This design was run with a modified .lib file in place of the original IHP SG13G2 PDK's. Gate delays, capacitances and power were changed (see the excerpt below), so these are not the results of the original IHP SG13G2. The PDK's .lef, .gds and wire RC files are unchanged.

## src/rtl/systolic_ctrl.sv

```systemverilog
// Sequencer for a weight-stationary systolic array.
// Weight load, skewed input streaming and drain, with a done pulse.
module systolic_ctrl #(
    parameter int ROWS    = 4,
    parameter int COLS    = 4,
    parameter int K_WIDTH = 16
) (
    input  logic               clk,
    input  logic               reset,
    input  logic               start,
    input  logic [K_WIDTH-1:0] num_vec,
    input  logic               hold,
    output logic [ROWS-1:0]    wgt_wen,
    output logic               pe_en,
    output logic [ROWS-1:0]    in_valid,
    output logic [K_WIDTH-1:0] in_idx,
    output logic [COLS-1:0]    out_valid,
    output logic               busy,
    output logic               done
);

    localparam int L  = ROWS + COLS - 1;
    localparam int PW = $clog2(ROWS + COLS);

    typedef enum logic [2:0] {
        IDLE,
        LOAD,
        STREAM,
        DRAIN,
        FIN
    } state_t;

    state_t             state, state_d;
    logic [PW-1:0]      ph, ph_d;
    logic [K_WIDTH-1:0] idx, idx_d;
    logic [K_WIDTH-1:0] nv, nv_d;
    logic [L-1:0]       sk;
    logic               streaming;

    assign streaming = (state == STREAM);

    always_ff @(posedge clk or negedge reset) begin
        if (!reset) begin
            state <= IDLE;
            ph    <= '0;
            idx   <= '0;
            nv    <= '0;
            sk    <= '0;
        end else begin
            state <= state_d;
            ph    <= ph_d;
            idx   <= idx_d;
            nv    <= nv_d;
            // One hop per PE register stage; frozen while held.
            if (!hold) begin
                sk <= {sk[L-2:0], streaming};
            end
        end
    end

    always_comb begin
        state_d = state;
        ph_d    = ph;
        idx_d   = idx;
        nv_d    = nv;
        if (!hold) begin
            unique case (state)
                IDLE: begin
                    if (start && (num_vec != '0)) begin
                        state_d = LOAD;
                        nv_d    = num_vec;
                        ph_d    = '0;
                    end
                end
                LOAD: begin
                    if (ph == PW'(ROWS - 1)) begin
                        state_d = STREAM;
                        ph_d    = '0;
                    end else begin
                        ph_d = ph + PW'(1);
                    end
                end
                STREAM: begin
                    if (idx == nv - K_WIDTH'(1)) begin
                        state_d = DRAIN;
                        idx_d   = '0;
                    end else begin
                        idx_d = idx + K_WIDTH'(1);
                    end
                end
                DRAIN: begin
                    if (ph == PW'(L - 1)) begin
                        state_d = FIN;
                        ph_d    = '0;
                    end else begin
                        ph_d = ph + PW'(1);
                    end
                end
                FIN: begin
                    state_d = IDLE;
                end
                default: begin
                    state_d = IDLE;
                end
            endcase
        end
    end

    always_comb begin
        wgt_wen   = '0;
        pe_en     = 1'b0;
        in_valid  = '0;
        out_valid = '0;
        done      = 1'b0;
        busy      = (state != IDLE);
        in_idx    = idx;
        if (!hold) begin
            if (state == LOAD) begin
                wgt_wen = {{(ROWS-1){1'b0}}, 1'b1} << ph;
            end
            pe_en     = (state == STREAM) || (state == DRAIN);
            in_valid  = {sk[ROWS-2:0], streaming};
            out_valid = sk[L-1:ROWS-1];
            done      = (state == FIN);
        end
    end

endmodule

```

## config.mk

```make
export PLATFORM = ihp-sg13g2
export DESIGN_NAME = systolic_ctrl
export DESIGN_NICKNAME = d
export VERILOG_FILES = /design/src/rtl/systolic_ctrl.sv
export SDC_FILE = /design/constraint.sdc
export NUM_CORES = 1
export LEC_CHECK = 0
export BUFFER_PORTS_ARGS = -buffer_cell sg13g2_buf_4
export CAP_MARGIN = 20
export CORE_AREA = 20 20 118 121
export DETAILED_ROUTE_END_ITERATION = 10
export DIE_AREA = 0 0 138 141
export HOLD_SLACK_MARGIN = 0.12
export LIB_FILES = /design/modified/sg13g2_stdcell_typ_1p20V_25C.lib
export PLACE_DENSITY_LB_ADDON = 0.12
export SKIP_LAST_GASP = 1
export SLEW_MARGIN = 20
export SYNTH_ARGS = -nofsm -noshare
export SYNTH_HDL_FRONTEND = slang
export SYNTH_SLANG_ARGS = --single-unit
```

## constraint.sdc

```tcl
create_clock -name clk -period 2.12 [get_ports clk]
set_input_delay 0.318 -clock clk [delete_from_list [all_inputs] [get_ports clk]]
set_output_delay 0.318 -clock clk [all_outputs]
set_load 0.01 [all_outputs]
```

## ihp-sg13g2_excerpts/config.mk

```make
# Excerpt of ihp-sg13g2/config.mk
# A value set with ?= is a default, which the design's own settings replace.
export DONT_USE_CELLS += \
sg13g2_lgcp_1 \
sg13g2_sighold \
sg13g2_slgcp_1 \
sg13g2_dfrbp_2
export MIN_ROUTING_LAYER    ?= Metal2
export MAX_ROUTING_LAYER    ?= Metal5
```

## ihp-sg13g2_excerpts/tech.lef

```lef
# Excerpt of ihp-sg13g2/lef/sg13g2_tech.lef
LAYER Metal2
  TYPE ROUTING ;
  DIRECTION VERTICAL ;
  PITCH 0.48 ;
  WIDTH 0.20 ;
END Metal2
LAYER Metal3
  TYPE ROUTING ;
  DIRECTION HORIZONTAL ;
  PITCH 0.42 ;
  WIDTH 0.20 ;
END Metal3
LAYER Metal4
  TYPE ROUTING ;
  DIRECTION VERTICAL ;
  PITCH 0.48 ;
  WIDTH 0.20 ;
END Metal4
LAYER Metal5
  TYPE ROUTING ;
  DIRECTION HORIZONTAL ;
  PITCH 0.42 ;
  WIDTH 0.20 ;
END Metal5
# Excerpt of ihp-sg13g2/lef/sg13g2_stdcell.lef
SITE CoreSite
  CLASS CORE ;
  SIZE 0.48 BY 3.78 ;
END CoreSite
```

## ihp-sg13g2_excerpts/setRC.tcl

```tcl
# Excerpt of ihp-sg13g2/setRC.tcl
# Resistance in kohm and capacitance in pF, per um of wire. Final timing uses extracted values instead.
set_layer_rc -layer Metal2 -resistance 2.53519E-03 -capacitance 1.69121E-04
set_layer_rc -layer Metal3 -resistance 1.54329E-03 -capacitance 1.82832E-04
set_layer_rc -layer Metal4 -resistance 6.31424E-04 -capacitance 1.66454E-04
set_layer_rc -layer Metal5 -resistance 6.84051E-04 -capacitance 8.57431E-05
set_wire_rc -signal -resistance 2.07259E-03 -capacitance 1.73072E-04
set_wire_rc -clock -resistance 2.48603E-03 -capacitance 1.44812E-04
```

## ihp-sg13g2_excerpts/modified/cells.lib

```liberty
/* modified .lib (not the original values) */
/* An excerpt, not the whole library; the values are the modified ones that the flow read. Cells:
   for some kinds of gate, the type with the most instances after synthesis of the first run. It
   also covers part of the worst setup path after layout of the first run. Delay tables are given
   for some arcs of that path, cut to the rows and columns near its slews and loads. Of an arc's
   conditions, only those that set its delay on the path are kept. The other tables are samples, cut
   to their first index points. Everything else is left out. */
/* /design/modified/sg13g2_stdcell_typ_1p20V_25C.lib (modified) */
library (sg13g2_stdcell_typ_1p20V_25C) {
  delay_model : table_lookup;
  capacitive_load_unit (1,pf);
  leakage_power_unit : "1pW";
  time_unit : "1ns";
  voltage_unit : "1V";
  nom_voltage : 1.2;
  power_lut_template (POWER_7x7ds1) {
    variable_1 : input_transition_time;
    variable_2 : total_output_net_capacitance;
  }
  lu_table_template (TIMING_DELAY_7x7ds1) {
    variable_1 : input_net_transition;
    variable_2 : total_output_net_capacitance;
  }
  power_lut_template (passive_POWER_7x1ds1) {
    variable_1 : input_transition_time;
  }
  cell (sg13g2_a21o_1) {
    area : 12.7008;
    cell_leakage_power : 188.372;
    pin (X) {
      direction : "output";
      function : "((A1*A2)+B1)";
    }
    pin (A1) {
      direction : "input";
      capacitance : 0.00317957;
    }
    pin (A2) {
      direction : "input";
      capacitance : 0.00328459;
    }
    pin (B1) {
      direction : "input";
      capacitance : 0.00307901;
    }
  }
  cell (sg13g2_a221oi_1) {
    area : 14.5152;
    pin (Y) {
      direction : "output";
      function : "!((A1*A2)+(B1*B2)+C1)";
      timing () {
        related_pin : "B1";
        timing_sense : negative_unate;
        timing_type : combinational;
        when : "(A1 * !A2 * B2 * !C1)";
        cell_fall (TIMING_DELAY_7x7ds1) {
          index_1 ("0.0186, 0.0966");
          index_2 ("0.001, 0.0234");
          values ( \
            "0.0333601, 0.102596", \
            "0.0563817, 0.133493" \
          );
        }
      }
    }
    pin (A1) {
      direction : "input";
      capacitance : 0.00347086;
    }
    pin (A2) {
      direction : "input";
      capacitance : 0.00351289;
    }
    pin (B1) {
      direction : "input";
      capacitance : 0.0034217;
    }
    pin (B2) {
      direction : "input";
      capacitance : 0.00353409;
    }
    pin (C1) {
      direction : "input";
      capacitance : 0.0033414;
    }
  }
  cell (sg13g2_and2_1) {
    area : 9.072;
    cell_leakage_power : 180.269;
    pin (X) {
      direction : "output";
      function : "(A*B)";
      timing () {
        related_pin : "A";
        timing_sense : positive_unate;
        timing_type : combinational;
        cell_rise (TIMING_DELAY_7x7ds1) {
          index_1 ("0.0186, 0.0966");
          index_2 ("0.001, 0.0234");
          values ( \
            "0.0490601, 0.0999607", \
            "0.0728805, 0.124501" \
          );
        }
      }
    }
    pin (A) {
      direction : "input";
      capacitance : 0.00355958;
    }
    pin (B) {
      direction : "input";
      capacitance : 0.00355057;
    }
  }
  cell (sg13g2_buf_1) {
    area : 7.2576;
    cell_leakage_power : 185.333;
    pin (X) {
      direction : "output";
      function : "A";
      timing () {
        related_pin : "A";
        timing_sense : positive_unate;
        timing_type : combinational;
        cell_rise (TIMING_DELAY_7x7ds1) {
          index_1 ("0.174, 0.3294, 0.6408");
          index_2 ("0.039, 0.0648, 0.108");
          values ( \
            "0.195052, 0.260514, 0.369871", \
            "0.224029, 0.289195, 0.398424", \
            "0.265826, 0.33091, 0.439733" \
          );
        }
      }
    }
    pin (A) {
      direction : "input";
      capacitance : 0.0026029;
    }
  }
  cell (sg13g2_dfrbpq_1) {
    area : 48.9888;
    cell_leakage_power : 423.728;
    pin (Q) {
      direction : "output";
      function : "IQ";
      timing () {
        related_pin : "CLK";
        timing_sense : non_unate;
        timing_type : rising_edge;
        cell_fall (TIMING_DELAY_7x7ds1) {
          index_1 ("0.0186, 0.0966, 0.174");
          index_2 ("0.001, 0.0234, 0.039, 0.0648");
          values ( \
            "0.112628, 0.152656, 0.177924, 0.219627", \
            "0.140083, 0.180203, 0.20557, 0.247252", \
            "0.158539, 0.198638, 0.223978, 0.265646" \
          );
        }
      }
    }
    pin (CLK) {
      direction : "input";
      capacitance : 0.00265889;
      internal_power () {
        rise_power (passive_POWER_7x1ds1) {
          index_1 ("0.0186, 0.0966");
          values ( \
            "0.0165702, 0.0159907" \
          );
        }
      }
    }
    pin (D) {
      direction : "input";
      capacitance : 0.00136284;
    }
    pin (RESET_B) {
      direction : "input";
      capacitance : 0.00488319;
    }
    ff (IQ,IQN) {
      clear : "RESET_B'";
      clocked_on : "CLK";
      next_state : "D";
    }
  }
  cell (sg13g2_inv_1) {
    area : 5.4432;
    cell_leakage_power : 91.9847;
    pin (Y) {
      direction : "output";
      function : "!(A)";
      timing () {
        related_pin : "A";
        timing_sense : negative_unate;
        timing_type : combinational;
        cell_rise (TIMING_DELAY_7x7ds1) {
          index_1 ("0.0186, 0.0966, 0.174");
          index_2 ("0.001, 0.0234, 0.039");
          values ( \
            "0.0199478, 0.08235, 0.124293", \
            "0.0386384, 0.123558, 0.167172", \
            "0.0479755, 0.156199, 0.2049" \
          );
        }
      }
    }
    pin (A) {
      direction : "input";
      capacitance : 0.00329757;
    }
  }
  cell (sg13g2_mux2_1) {
    area : 18.144;
    cell_leakage_power : 268.51;
    pin (X) {
      direction : "output";
      function : "(!S*A0)+(S*A1)";
      timing () {
        related_pin : "A0";
        timing_sense : positive_unate;
        timing_type : combinational;
        cell_rise (TIMING_DELAY_7x7ds1) {
          index_1 ("0.0186, 0.0966");
          index_2 ("0.001, 0.0234");
          values ( \
            "0.0715415, 0.135491", \
            "0.103701, 0.167952" \
          );
        }
      }
      internal_power () {
        related_pin : "S";
        rise_power (POWER_7x7ds1) {
          index_1 ("0.0186, 0.0966, 0.174");
          index_2 ("0.001, 0.0234");
          values ( \
            "0.0144321, 0.0150372", \
            "0.0142868, 0.0148613", \
            "0.0142372, 0.0146991" \
          );
        }
      }
    }
    pin (A0) {
      direction : "input";
      capacitance : 0.00275274;
    }
    pin (A1) {
      direction : "input";
      capacitance : 0.00285576;
    }
    pin (S) {
      direction : "input";
      capacitance : 0.00499981;
    }
  }
  cell (sg13g2_nand2_1) {
    area : 7.2576;
    cell_leakage_power : 122.681;
    pin (Y) {
      direction : "output";
      function : "!(A*B)";
    }
    pin (A) {
      direction : "input";
      capacitance : 0.00363627;
    }
    pin (B) {
      direction : "input";
      capacitance : 0.00375243;
    }
  }
  cell (sg13g2_nand2b_1) {
    area : 9.072;
    pin (Y) {
      direction : "output";
      function : "!(!A_N*B)";
      timing () {
        related_pin : "A_N";
        timing_sense : positive_unate;
        timing_type : combinational;
        cell_rise (TIMING_DELAY_7x7ds1) {
          index_1 ("0.0966, 0.174, 0.3294");
          index_2 ("0.001, 0.0234");
          values ( \
            "0.0546823, 0.0969504", \
            "0.068144, 0.110799", \
            "0.0871123, 0.131201" \
          );
        }
      }
    }
    pin (A_N) {
      direction : "input";
      capacitance : 0.00282515;
    }
    pin (B) {
      direction : "input";
      capacitance : 0.00381197;
    }
  }
  cell (sg13g2_nor2_1) {
    area : 7.2576;
    cell_leakage_power : 77.1189;
    pin (Y) {
      direction : "output";
      function : "!(A+B)";
      timing () {
        related_pin : "A";
        timing_sense : negative_unate;
        timing_type : combinational;
        cell_fall (TIMING_DELAY_7x7ds1) {
          index_1 ("0.174, 0.3294");
          index_2 ("0.001, 0.0234, 0.039");
          values ( \
            "0.0532103, 0.126916, 0.161641", \
            "0.0693526, 0.16964, 0.213858" \
          );
        }
      }
    }
    pin (A) {
      direction : "input";
      capacitance : 0.00440899;
    }
    pin (B) {
      direction : "input";
      capacitance : 0.00423264;
    }
  }
  cell (sg13g2_o21ai_1) {
    area : 9.072;
    cell_leakage_power : 126.64;
    pin (Y) {
      direction : "output";
      function : "!((A1+A2)*B1)";
      timing () {
        related_pin : "A1";
        timing_sense : negative_unate;
        timing_type : combinational;
        cell_rise (TIMING_DELAY_7x7ds1) {
          index_1 ("0.0186, 0.0966, 0.174");
          index_2 ("0.001, 0.0234, 0.039");
          values ( \
            "0.0735256, 0.24599, 0.364082", \
            "0.104883, 0.281635, 0.400039", \
            "0.125272, 0.312142, 0.430979" \
          );
        }
      }
    }
    pin (A1) {
      direction : "input";
      capacitance : 0.00455159;
    }
    pin (A2) {
      direction : "input";
      capacitance : 0.00450981;
    }
    pin (B1) {
      direction : "input";
      capacitance : 0.004333;
    }
  }
  cell (sg13g2_or4_1) {
    area : 14.5152;
    cell_leakage_power : 109.216;
    pin (X) {
      direction : "output";
      function : "(A+B+C+D)";
    }
    pin (A) {
      direction : "input";
      capacitance : 0.00295015;
    }
    pin (B) {
      direction : "input";
      capacitance : 0.00284675;
    }
    pin (C) {
      direction : "input";
      capacitance : 0.0028094;
    }
    pin (D) {
      direction : "input";
      capacitance : 0.00271581;
    }
  }
  cell (sg13g2_or4_2) {
    area : 16.3296;
    pin (X) {
      direction : "output";
      function : "(A+B+C+D)";
      timing () {
        related_pin : "A";
        timing_sense : positive_unate;
        timing_type : combinational;
        cell_fall (TIMING_DELAY_7x7ds1) {
          index_1 ("0.0186, 0.0966, 0.174");
          index_2 ("0.001, 0.0468");
          values ( \
            "0.264143, 0.384219", \
            "0.293985, 0.413845", \
            "0.316238, 0.436479" \
          );
        }
      }
    }
    pin (A) {
      direction : "input";
      capacitance : 0.00292743;
    }
    pin (B) {
      direction : "input";
      capacitance : 0.00284445;
    }
    pin (C) {
      direction : "input";
      capacitance : 0.00280839;
    }
    pin (D) {
      direction : "input";
      capacitance : 0.00271099;
    }
  }
  cell (sg13g2_xnor2_1) {
    area : 14.5152;
    cell_leakage_power : 272.674;
    pin (Y) {
      direction : "output";
      function : "!(A^B)";
      timing () {
        related_pin : "A";
        timing_sense : non_unate;
        timing_type : combinational;
        cell_rise (TIMING_DELAY_7x7ds1) {
          index_1 ("0.0186, 0.0966");
          index_2 ("0.001, 0.0234");
          values ( \
            "0.0397092, 0.136083", \
            "0.0598146, 0.159566" \
          );
        }
      }
      internal_power () {
        related_pin : "B";
        rise_power (POWER_7x7ds1) {
          index_1 ("0.0186, 0.0966");
          index_2 ("0.001, 0.0234, 0.039");
          values ( \
            "0.0120115, 0.0119616, 0.0116891", \
            "0.0115024, 0.0117404, 0.0116826" \
          );
        }
      }
    }
    pin (A) {
      direction : "input";
      capacitance : 0.0075332;
    }
    pin (B) {
      direction : "input";
      capacitance : 0.00681834;
    }
  }
}
```

Results with the modified .lib:
* Use of the excerpt's cells after synthesis of the first run
** Instances and area
- dfrbpq_1 :: count 45, total area 2204.5 um^2
- nor2_1 :: count 23, total area 166.9 um^2
- mux2_1 :: count 17, total area 308.4 um^2
- nand2_1 :: count 16, total area 116.1 um^2
- xnor2_1 :: count 15, total area 217.7 um^2
- o21ai_1 :: count 14, total area 127.0 um^2
- inv_1 :: count 14, total area 76.2 um^2
- a21o_1 :: count 12, total area 152.4 um^2
- buf_1 :: count 6, total area 43.5 um^2
- and2_1 :: count 5, total area 45.4 um^2
- nand2b_1 :: count 4, total area 36.3 um^2
- or4_1 :: count 3, total area 43.5 um^2
- a221oi_1 :: count 2, total area 29.0 um^2
- or4_2 :: count 1, total area 16.3 um^2
- types not in the excerpt (17) :: count 93, total area 1070.4 um^2
- all cells :: count 270, total area 4653.9 um^2

* Worst setup path after layout of the first run, arc by arc
Extracted parasitics: loads include the wires, and delays are computed at the effective capacitance, not at the whole load.
** Start of the path
- Kind :: register to register
- Launch clock arrival :: 0.2104 ns
** Arc by arc
- dfrbpq_1 :: pins CLK->Q, edges rise->fall, input wire delay 0.0000 ns, input transition 0.0385 ns, output load 0.0322 pF, cell delay 0.1734 ns
- or4_2 :: pins A->X, edges fall->fall, input wire delay 0.0006 ns, input transition 0.0760 ns, output load 0.0331 pF, cell delay 0.3697 ns
- nor3_1 :: pins B->Y, edges fall->rise, input wire delay 0.0007 ns, input transition 0.1191 ns, output load 0.0106 pF, cell delay 0.1514 ns
- nand2b_1 :: pins A_N->Y, edges rise->rise, input wire delay 0.0000 ns, input transition 0.1361 ns, output load 0.0043 pF, cell delay 0.0677 ns
- a221oi_1 :: pins B1->Y, edges rise->fall, input wire delay 0.0000 ns, input transition 0.0283 ns, output load 0.0099 pF, cell delay 0.0641 ns
- or4_1 :: pins A->X, edges fall->fall, input wire delay 0.0001 ns, input transition 0.0826 ns, output load 0.0086 pF, cell delay 0.2707 ns
- nor3_2 :: pins C->Y, edges fall->rise, input wire delay 0.0000 ns, input transition 0.0663 ns, output load 0.0350 pF, cell delay 0.1735 ns
- buf_1 :: pins A->X, edges rise->rise, input wire delay 0.0005 ns, input transition 0.1986 ns, output load 0.0478 pF, cell delay 0.2212 ns
- nor2_1 :: pins A->Y, edges rise->fall, input wire delay 0.0006 ns, input transition 0.1817 ns, output load 0.0032 pF, cell delay 0.0616 ns
** At the end point
- Data arrival time :: 1.7664 ns
- Data required time :: 2.2479 ns
- Path slack :: 0.4815 ns

Results with the modified .lib:
==> results of run 1 <==
[path summary, 6_finish.rpt]
path | to | slack, ps | cells past startpoint
worst max-delay path | in_idx[8]$_DFFE_PN0P_ | 480 | 8
worst min-delay path | sk[5]$_DFFE_PN0N_ | 230 | 1
worst max register to register | in_idx[8]$_DFFE_PN0P_ | 480 | 8
worst min register to register | sk[5]$_DFFE_PN0N_ | 230 | 1
max in group asynchronous | nv[1]$_DFFE_PN0P_ | 1260 | 4
min in group asynchronous | in_idx[11]$_DFFE_PN0P_ | 250 | 1
[final cells by class]
cell class	count	share of cell area, %
Clock buffer	12	2.84
Inverter	14	1.37
Multi-Input combinational cell	203	41.2
Timing Repair Buffer	65	15.0
Sequential cell	45	39.6
[stage by stage]
stage	area, µm²	hold WS [ps]	std cells	setup slack [ps]	power, mW
after floorplan	4650	218	270	743	3.38
after detailed placement	5410	226	327	486	3.76
final	5560	232	339	482	4.19
after CTS	5560	234	339	475	4.22
after global placement	5410	222	327	524	3.75
after global routing	5560	240	339	381	4.38
[report_power, final]
group / switching (mW) / internal [mW] / total (mW)
Combinational: 0.463 / 0.701 / 1.16
Clock: 0.193 / 0.267 / 0.460
Sequential: 0.277 / 2.29 / 2.57
Total: 0.933 / 3.26 / 4.19
[logic make-up after synthesis]
| group | Yosys count | synth area share, % |
|---|---|---|
| and+or+nand+nor | 120 | 24.9 |
| DFF | 45 | 47.4 |
| AOI/OAI and AO/OA | 38 | 8.77 |
| xor gates and xnor gates | 26 | 8.11 |
| buffers and inverters | 22 | 3.39 |
| muxes | 19 | 7.49 |
[layout by cell type (no fill, tap or decap), types with 5 or more instances in the layout]
cell | synthesis | routed
o21ai_1 | 14 | 14
mux2_1 | 17 | 17
nand4_1 | 8 | 8
xor2_1 | 11 | 11
a21o_1 | 12 | 12
nor2_1 | 23 | 23
dfrbpq_1 | 45 | 45
nor3_1 | 13 | 13
inv_1 | 14 | 14
buf_1 | 6 | 15
nand3_1 | 8 | 8
buf_4 | 1 | 59
nand3b_1 | 6 | 6
and2_1 | 5 | 5
xnor2_1 | 15 | 15
nor4_1 | 11 | 11
nand2_1 | 16 | 16
a21oi_1 | 7 | 7
nor2b_1 | 12 | 12
[registers in the layout (all words and copies together) (netlist names)]
| register | cells |
|---|---|
| in_idx | 16 |
| nv | 16 |
| ph | 3 |
| sk | 7 |
| state | 3 |
[per-layer routing]
metal / global-route usage [%] / vias to the layer above / share of wire, %
Metal4: 0 / 0 / 0.75
Metal2: 17.2 / 918 / 57
Metal3: 9.58 / 20 / 43
Metal1: - / 1131 / -
Metal5: 0 / - / 0
==> impl_metrics.tcl, run 1 <==
set metrics [dict create \
    status "finished, final reports clean" \
    synth_fp_nets 290 \
    yosysSeqAreaShare_pct 47.4 \
    critical-path-top-delay-family "simple AND/OR/NAND/NOR gates" \
    synth_area_um2 4650 \
    powerDensity_nw_per_um2 754 \
    routed-wl-metal4_um 64 \
    grt_max_degree 9 \
    cts_root_buffer "buf_4" \
    numClockSinks 45 \
    synth_top_area_share_pct 47.4 \
    seq_area_um2 2200 \
    path_class "flip-flop to flip-flop" \
    worst_pin_slew_ps 304 \
    post-cts-setup-buffers 0 \
    wl_metal3_mm 3.64 \
    required_ps 2250 \
    power.leakage_nw 283 \
    die_h_um 141 \
    first_pass_iters 4 \
    synth_area_per_cell_um2 17.2 \
    slew_headroom_pct 87.9 \
    hp-class "flip-flop to flip-flop" \
    cp_cell_sequence "or4_2 -> nor3_1 -> nand2b_1 -> a221oi_1 -> or4_1 -> nor3_2 -> buf_1 -> nor2_1" \
    coreArea_um2 9580 \
    cp-end-kind "flip-flop" \
    io_pins 51 \
    ys_warn_count 1 \
    via_per_inst 6.10 \
    num_rows 26 \
    antenna_found_initial 0 \
    dp_hpwl_mm 6.81 \
    fin_setup_tns_ps 0 \
    grt_pass1_vias 2215 \
    cts_buffer_depth 2 \
    cts_tree "built" \
    vias 2069 \
    hold_violations 0 \
    cts_buffers 9 \
    synth_top_area_cell "dfrbpq_1" \
    wirelength_mm 8.56 \
    critPathMaxStageDelay_ps 370 \
    wl_per_cell_um 25.3 \
    hold_buffers 0 \
    io_buffer_count 50 \
    rsz0062_at_grt "false" \
    slowest_stage "or4_2" \
    setup_viol 0 \
    regToRegStartpoint "nv[1]$_DFFE_PN0P_" \
    place.gp.congestion 0.521 \
    syn2layout_area_growth_pct 19.6 \
    maxSlewViolCount 0 \
    grt_usage_pct 6.44 \
    path_buf_inv 1 \
    synthFlopType "dfrbpq_1" \
    grt-ovfl-total 0 \
    netlist_instances 270 \
    ys_ff_latch 45 \
    ys_top_cells_by_area "dfrbpq_1 47%, mux2_1 6.6%, xnor2_1 4.7%" \
    drv_fanout 0 \
    num_antenna_cells 0 \
    taps 0 \
    start_util_pct 48.6 \
    metal2_length_mm 4.85 \
    drt_first_iter_violations 140 \
    clk_pin_slew_ps 40 \
    final_core_util_pct 58.1 \
    synth_cell_type_count 31 \
    ir_drop_mv 6.94 \
    htree_num_levels 3 \
    nFillCells 506 \
    yosysMostFrequentCell "dfrbpq_1" \
    fin_crit_ps 1640 \
    fin_skew_ps 8.49 \
    maxCapViolations 0 \
    period_share_pct 77.3 \
    die_area_um2 19500 \
    critPathLaunch "nv[1]$_DFFE_PN0P_" \
    cp.arrival_ps 1770 \
    fmax_mhz 610 \
    drive_above_1_share_pct 20.6 \
    grt_pass1_wl_mm 14.0 \
    hold_path.startpoint "sk[5]$_DFFE_PN0N_" \
    start_kind "flip-flop" \
    post_cts_resized 0 \
    multi_input_area_um2 2290 \
    route.detailed.drc 0 \
    final_antenna_net_count 0 \
    fin_nets 358 \
    critPathMaxFanout 8 \
    die_x_um 138 \
    synth_common_cells "45 x dfrbpq_1, 23 x nor2_1, 17 x mux2_1, 16 x nand2_1, 15 x xnor2_1" \
    clkLatencyLatePin_ps 220 \
]
No activity file was read; power rests on OpenSTA's default activity.
==> run 2: changes to the inputs <==
==> constraint.sdc (replaced) <==
create_clock -name clk -period 1.35 [get_ports clk]
set_input_delay 0.2025 -clock clk [delete_from_list [all_inputs] [get_ports clk]]
set_output_delay 0.2025 -clock clk [all_outputs]
set_load 0.01 [all_outputs]
Results with the modified .lib:
==> run 2 against run 1 <==
  * The flow now finishes with violations (negative setup slack)
  * Maximum frequency increased by 16%
  * Non-clock buffer count grew 34
  * Register-to-register slack worse by 540 ps
  * Worst hold slack worse by 71 ps
  * Die area unchanged
  * Largest cell class unchanged
  * Combinational power is 91% higher
  * Global-route usage up 0.19 points
  * Critical path type unchanged
  * Sequential share of layout area decreased by 2.5 points
==> impl_metrics.tcl, run 2 (synthesis results as in run 1) <==
set metrics [dict create \
    status "finished with violations" \
    violations "negative setup slack" \
    critPathMaxStageDelay_ps 320 \
    final_cell_mix "59 x buf_4, 42 x dfrbpq_1, 41 x buf_1" \
    grt-ovfl-total 0 \
    fin_ws_ps -61.0 \
    fin_crit_ps 1410 \
    fmax_mhz 709 \
    start_kind "flip-flop" \
    num_antenna_cells 0 \
    numClockSinks 45 \
    grt_max_degree 9 \
    grt_pass1_wl_mm 14.5 \
    cts_root_buffer "buf_4" \
    dp_cells 352 \
    coreArea_um2 9580 \
    first_pass_iters 4 \
    regToRegStartpoint "nv[3]$_DFFE_PN0P_" \
    drv_fanout 0 \
    start_util_pct 48.6 \
    hp-class "input port to flip-flop" \
    mostFrequentLayoutCell "buf_4" \
    power.leakage_nw 268 \
    hold_violations 0 \
    wirelength_mm 9.18 \
    fin_nets 392 \
    cp_cell_sequence "or4_2 -> buf_1 -> nor3_2 -> a22oi_1 -> a21o_1 -> or4_1 -> nor3_2 -> buf_2 -> buf_8 -> nor2_2" \
    slowest_stage "or4_2" \
    timing.hold.ws_ps 161 \
    io_pins 51 \
    period_share_pct 105 \
    final_antenna_net_count 0 \
    cp.arrival_ps 1540 \
    required_ps 1480 \
    wl_per_cell_um 24.3 \
    drive_above_1_share_pct 25.2 \
    dp_slack_ps -75.8 \
    drt_first_iter_violations 211 \
    place.gp.congestion 0.519 \
    slew_headroom_pct 87.7 \
    cts_tree "built" \
    htree_num_levels 3 \
    powerDensity_nw_per_um2 1170 \
    rsz0062_at_grt "true" \
    nFillCells 505 \
    die_h_um 141 \
    path_class "flip-flop to flip-flop" \
    cts_buffer_depth 2 \
    num_rows 26 \
    syn2layout_area_growth_pct 27.8 \
    fin_skew_ps 5.04 \
    dp_hpwl_mm 7.20 \
    taps 0 \
    cts_buffers 9 \
    critPathLaunch "nv[3]$_DFFE_PN0P_" \
    vias 2202 \
    route.detailed.drc 0 \
    worst_pin_slew_ps 309 \
    stdcell_count 377 \
    maxCapViolations 0 \
    grt_usage_pct 6.63 \
    setup_viol 14 \
    die_x_um 138 \
    io_buffer_count 50 \
    critPathMaxFanout 7 \
    hold_path.startpoint "num_vec[10]" \
    clk_pin_slew_ps 40 \
    grt_pass1_vias 2237 \
    maxSlewViolCount 0 \
    ir_drop_mv 11.4 \
    via_per_inst 5.84 \
    cp_common_cell "nor3_2" \
    clkLatencyLatePin_ps 210 \
    antenna_found_initial 0 \
    die_area_um2 19500 \
    cp-end-kind "flip-flop" \
]
-- run 2: metrics by stage --
stage / TNS (ps) / util [%] / power (mW) / area, µm²
4_1_cts: -409 / 61.3 / 6.91 / 5870
6_report: -689 / 62.1 / 6.95 / 5950
3_3_place_gp: -291 / 58.7 / 6.07 / 5620
3_5_place_dp: -626 / 58.7 / 6.11 / 5620
5_1_grt: -2130 / 62.1 / 7.24 / 5950
2_1_floorplan: -94.3 / - / 5.33 / 4660
-- run 2: cell type report --
cell class	count	area [µm²]	share of cell area, %
Clock buffer	16	185	3.11
Sequential cell	45	2210	37.1
Inverter	14	78.0	1.31
Timing Repair Buffer	99	1130	19.1
Multi-Input combinational cell	203	2340	39.4
-- run 2: timing repair --
item                                    4_1_cts  5_1_grt
setup buffers                                 3        6
resized for setup                             8        7
endpoints found under the setup margin       14       20
hold buffers                                  0        0
hold endpoints to repair                      0        0
pin swaps                                     8        4
-- run 2: final timing paths --
check / endpoint / slack (ps) / depth (start not counted)
min in group asynchronous: sk[3]$_DFFE_PN0N_ / 170 / 1
max in group asynchronous: nv[5]$_DFFE_PN0P_ / 800 / 3
max: in_idx[10]$_DFFE_PN0P_ / -60 / 10
min reg2reg: sk[3]$_DFFE_PN0N_ / 230 / 1
min: nv[10]$_DFFE_PN0P_ / 160 / 2
max reg2reg: in_idx[10]$_DFFE_PN0P_ / -60 / 10
-- run 2: where the power goes --
part | switching, mW | internal [mW]
Sequential | 0.361 | 3.61
Clock | 0.309 | 0.460
Combinational | 0.922 | 1.29
-- run 2: layer usage --
layer	global-route usage, %	routed length (µm)
Metal5	0	0
Metal4	0	192
Metal3	9.58	3760
Metal2	18.1	5220
-- run 2: critical path: cells and delay by family (launching register included) --
| kind | cells | cell delay [ps] |
|---|---|---|
| AOI/OAI and AO/OA | 2 | 170 |
| and+or+nand+nor | 5 | 750 |
| buffers and inverters | 3 | 280 |
| DFF | 1 | 140 |
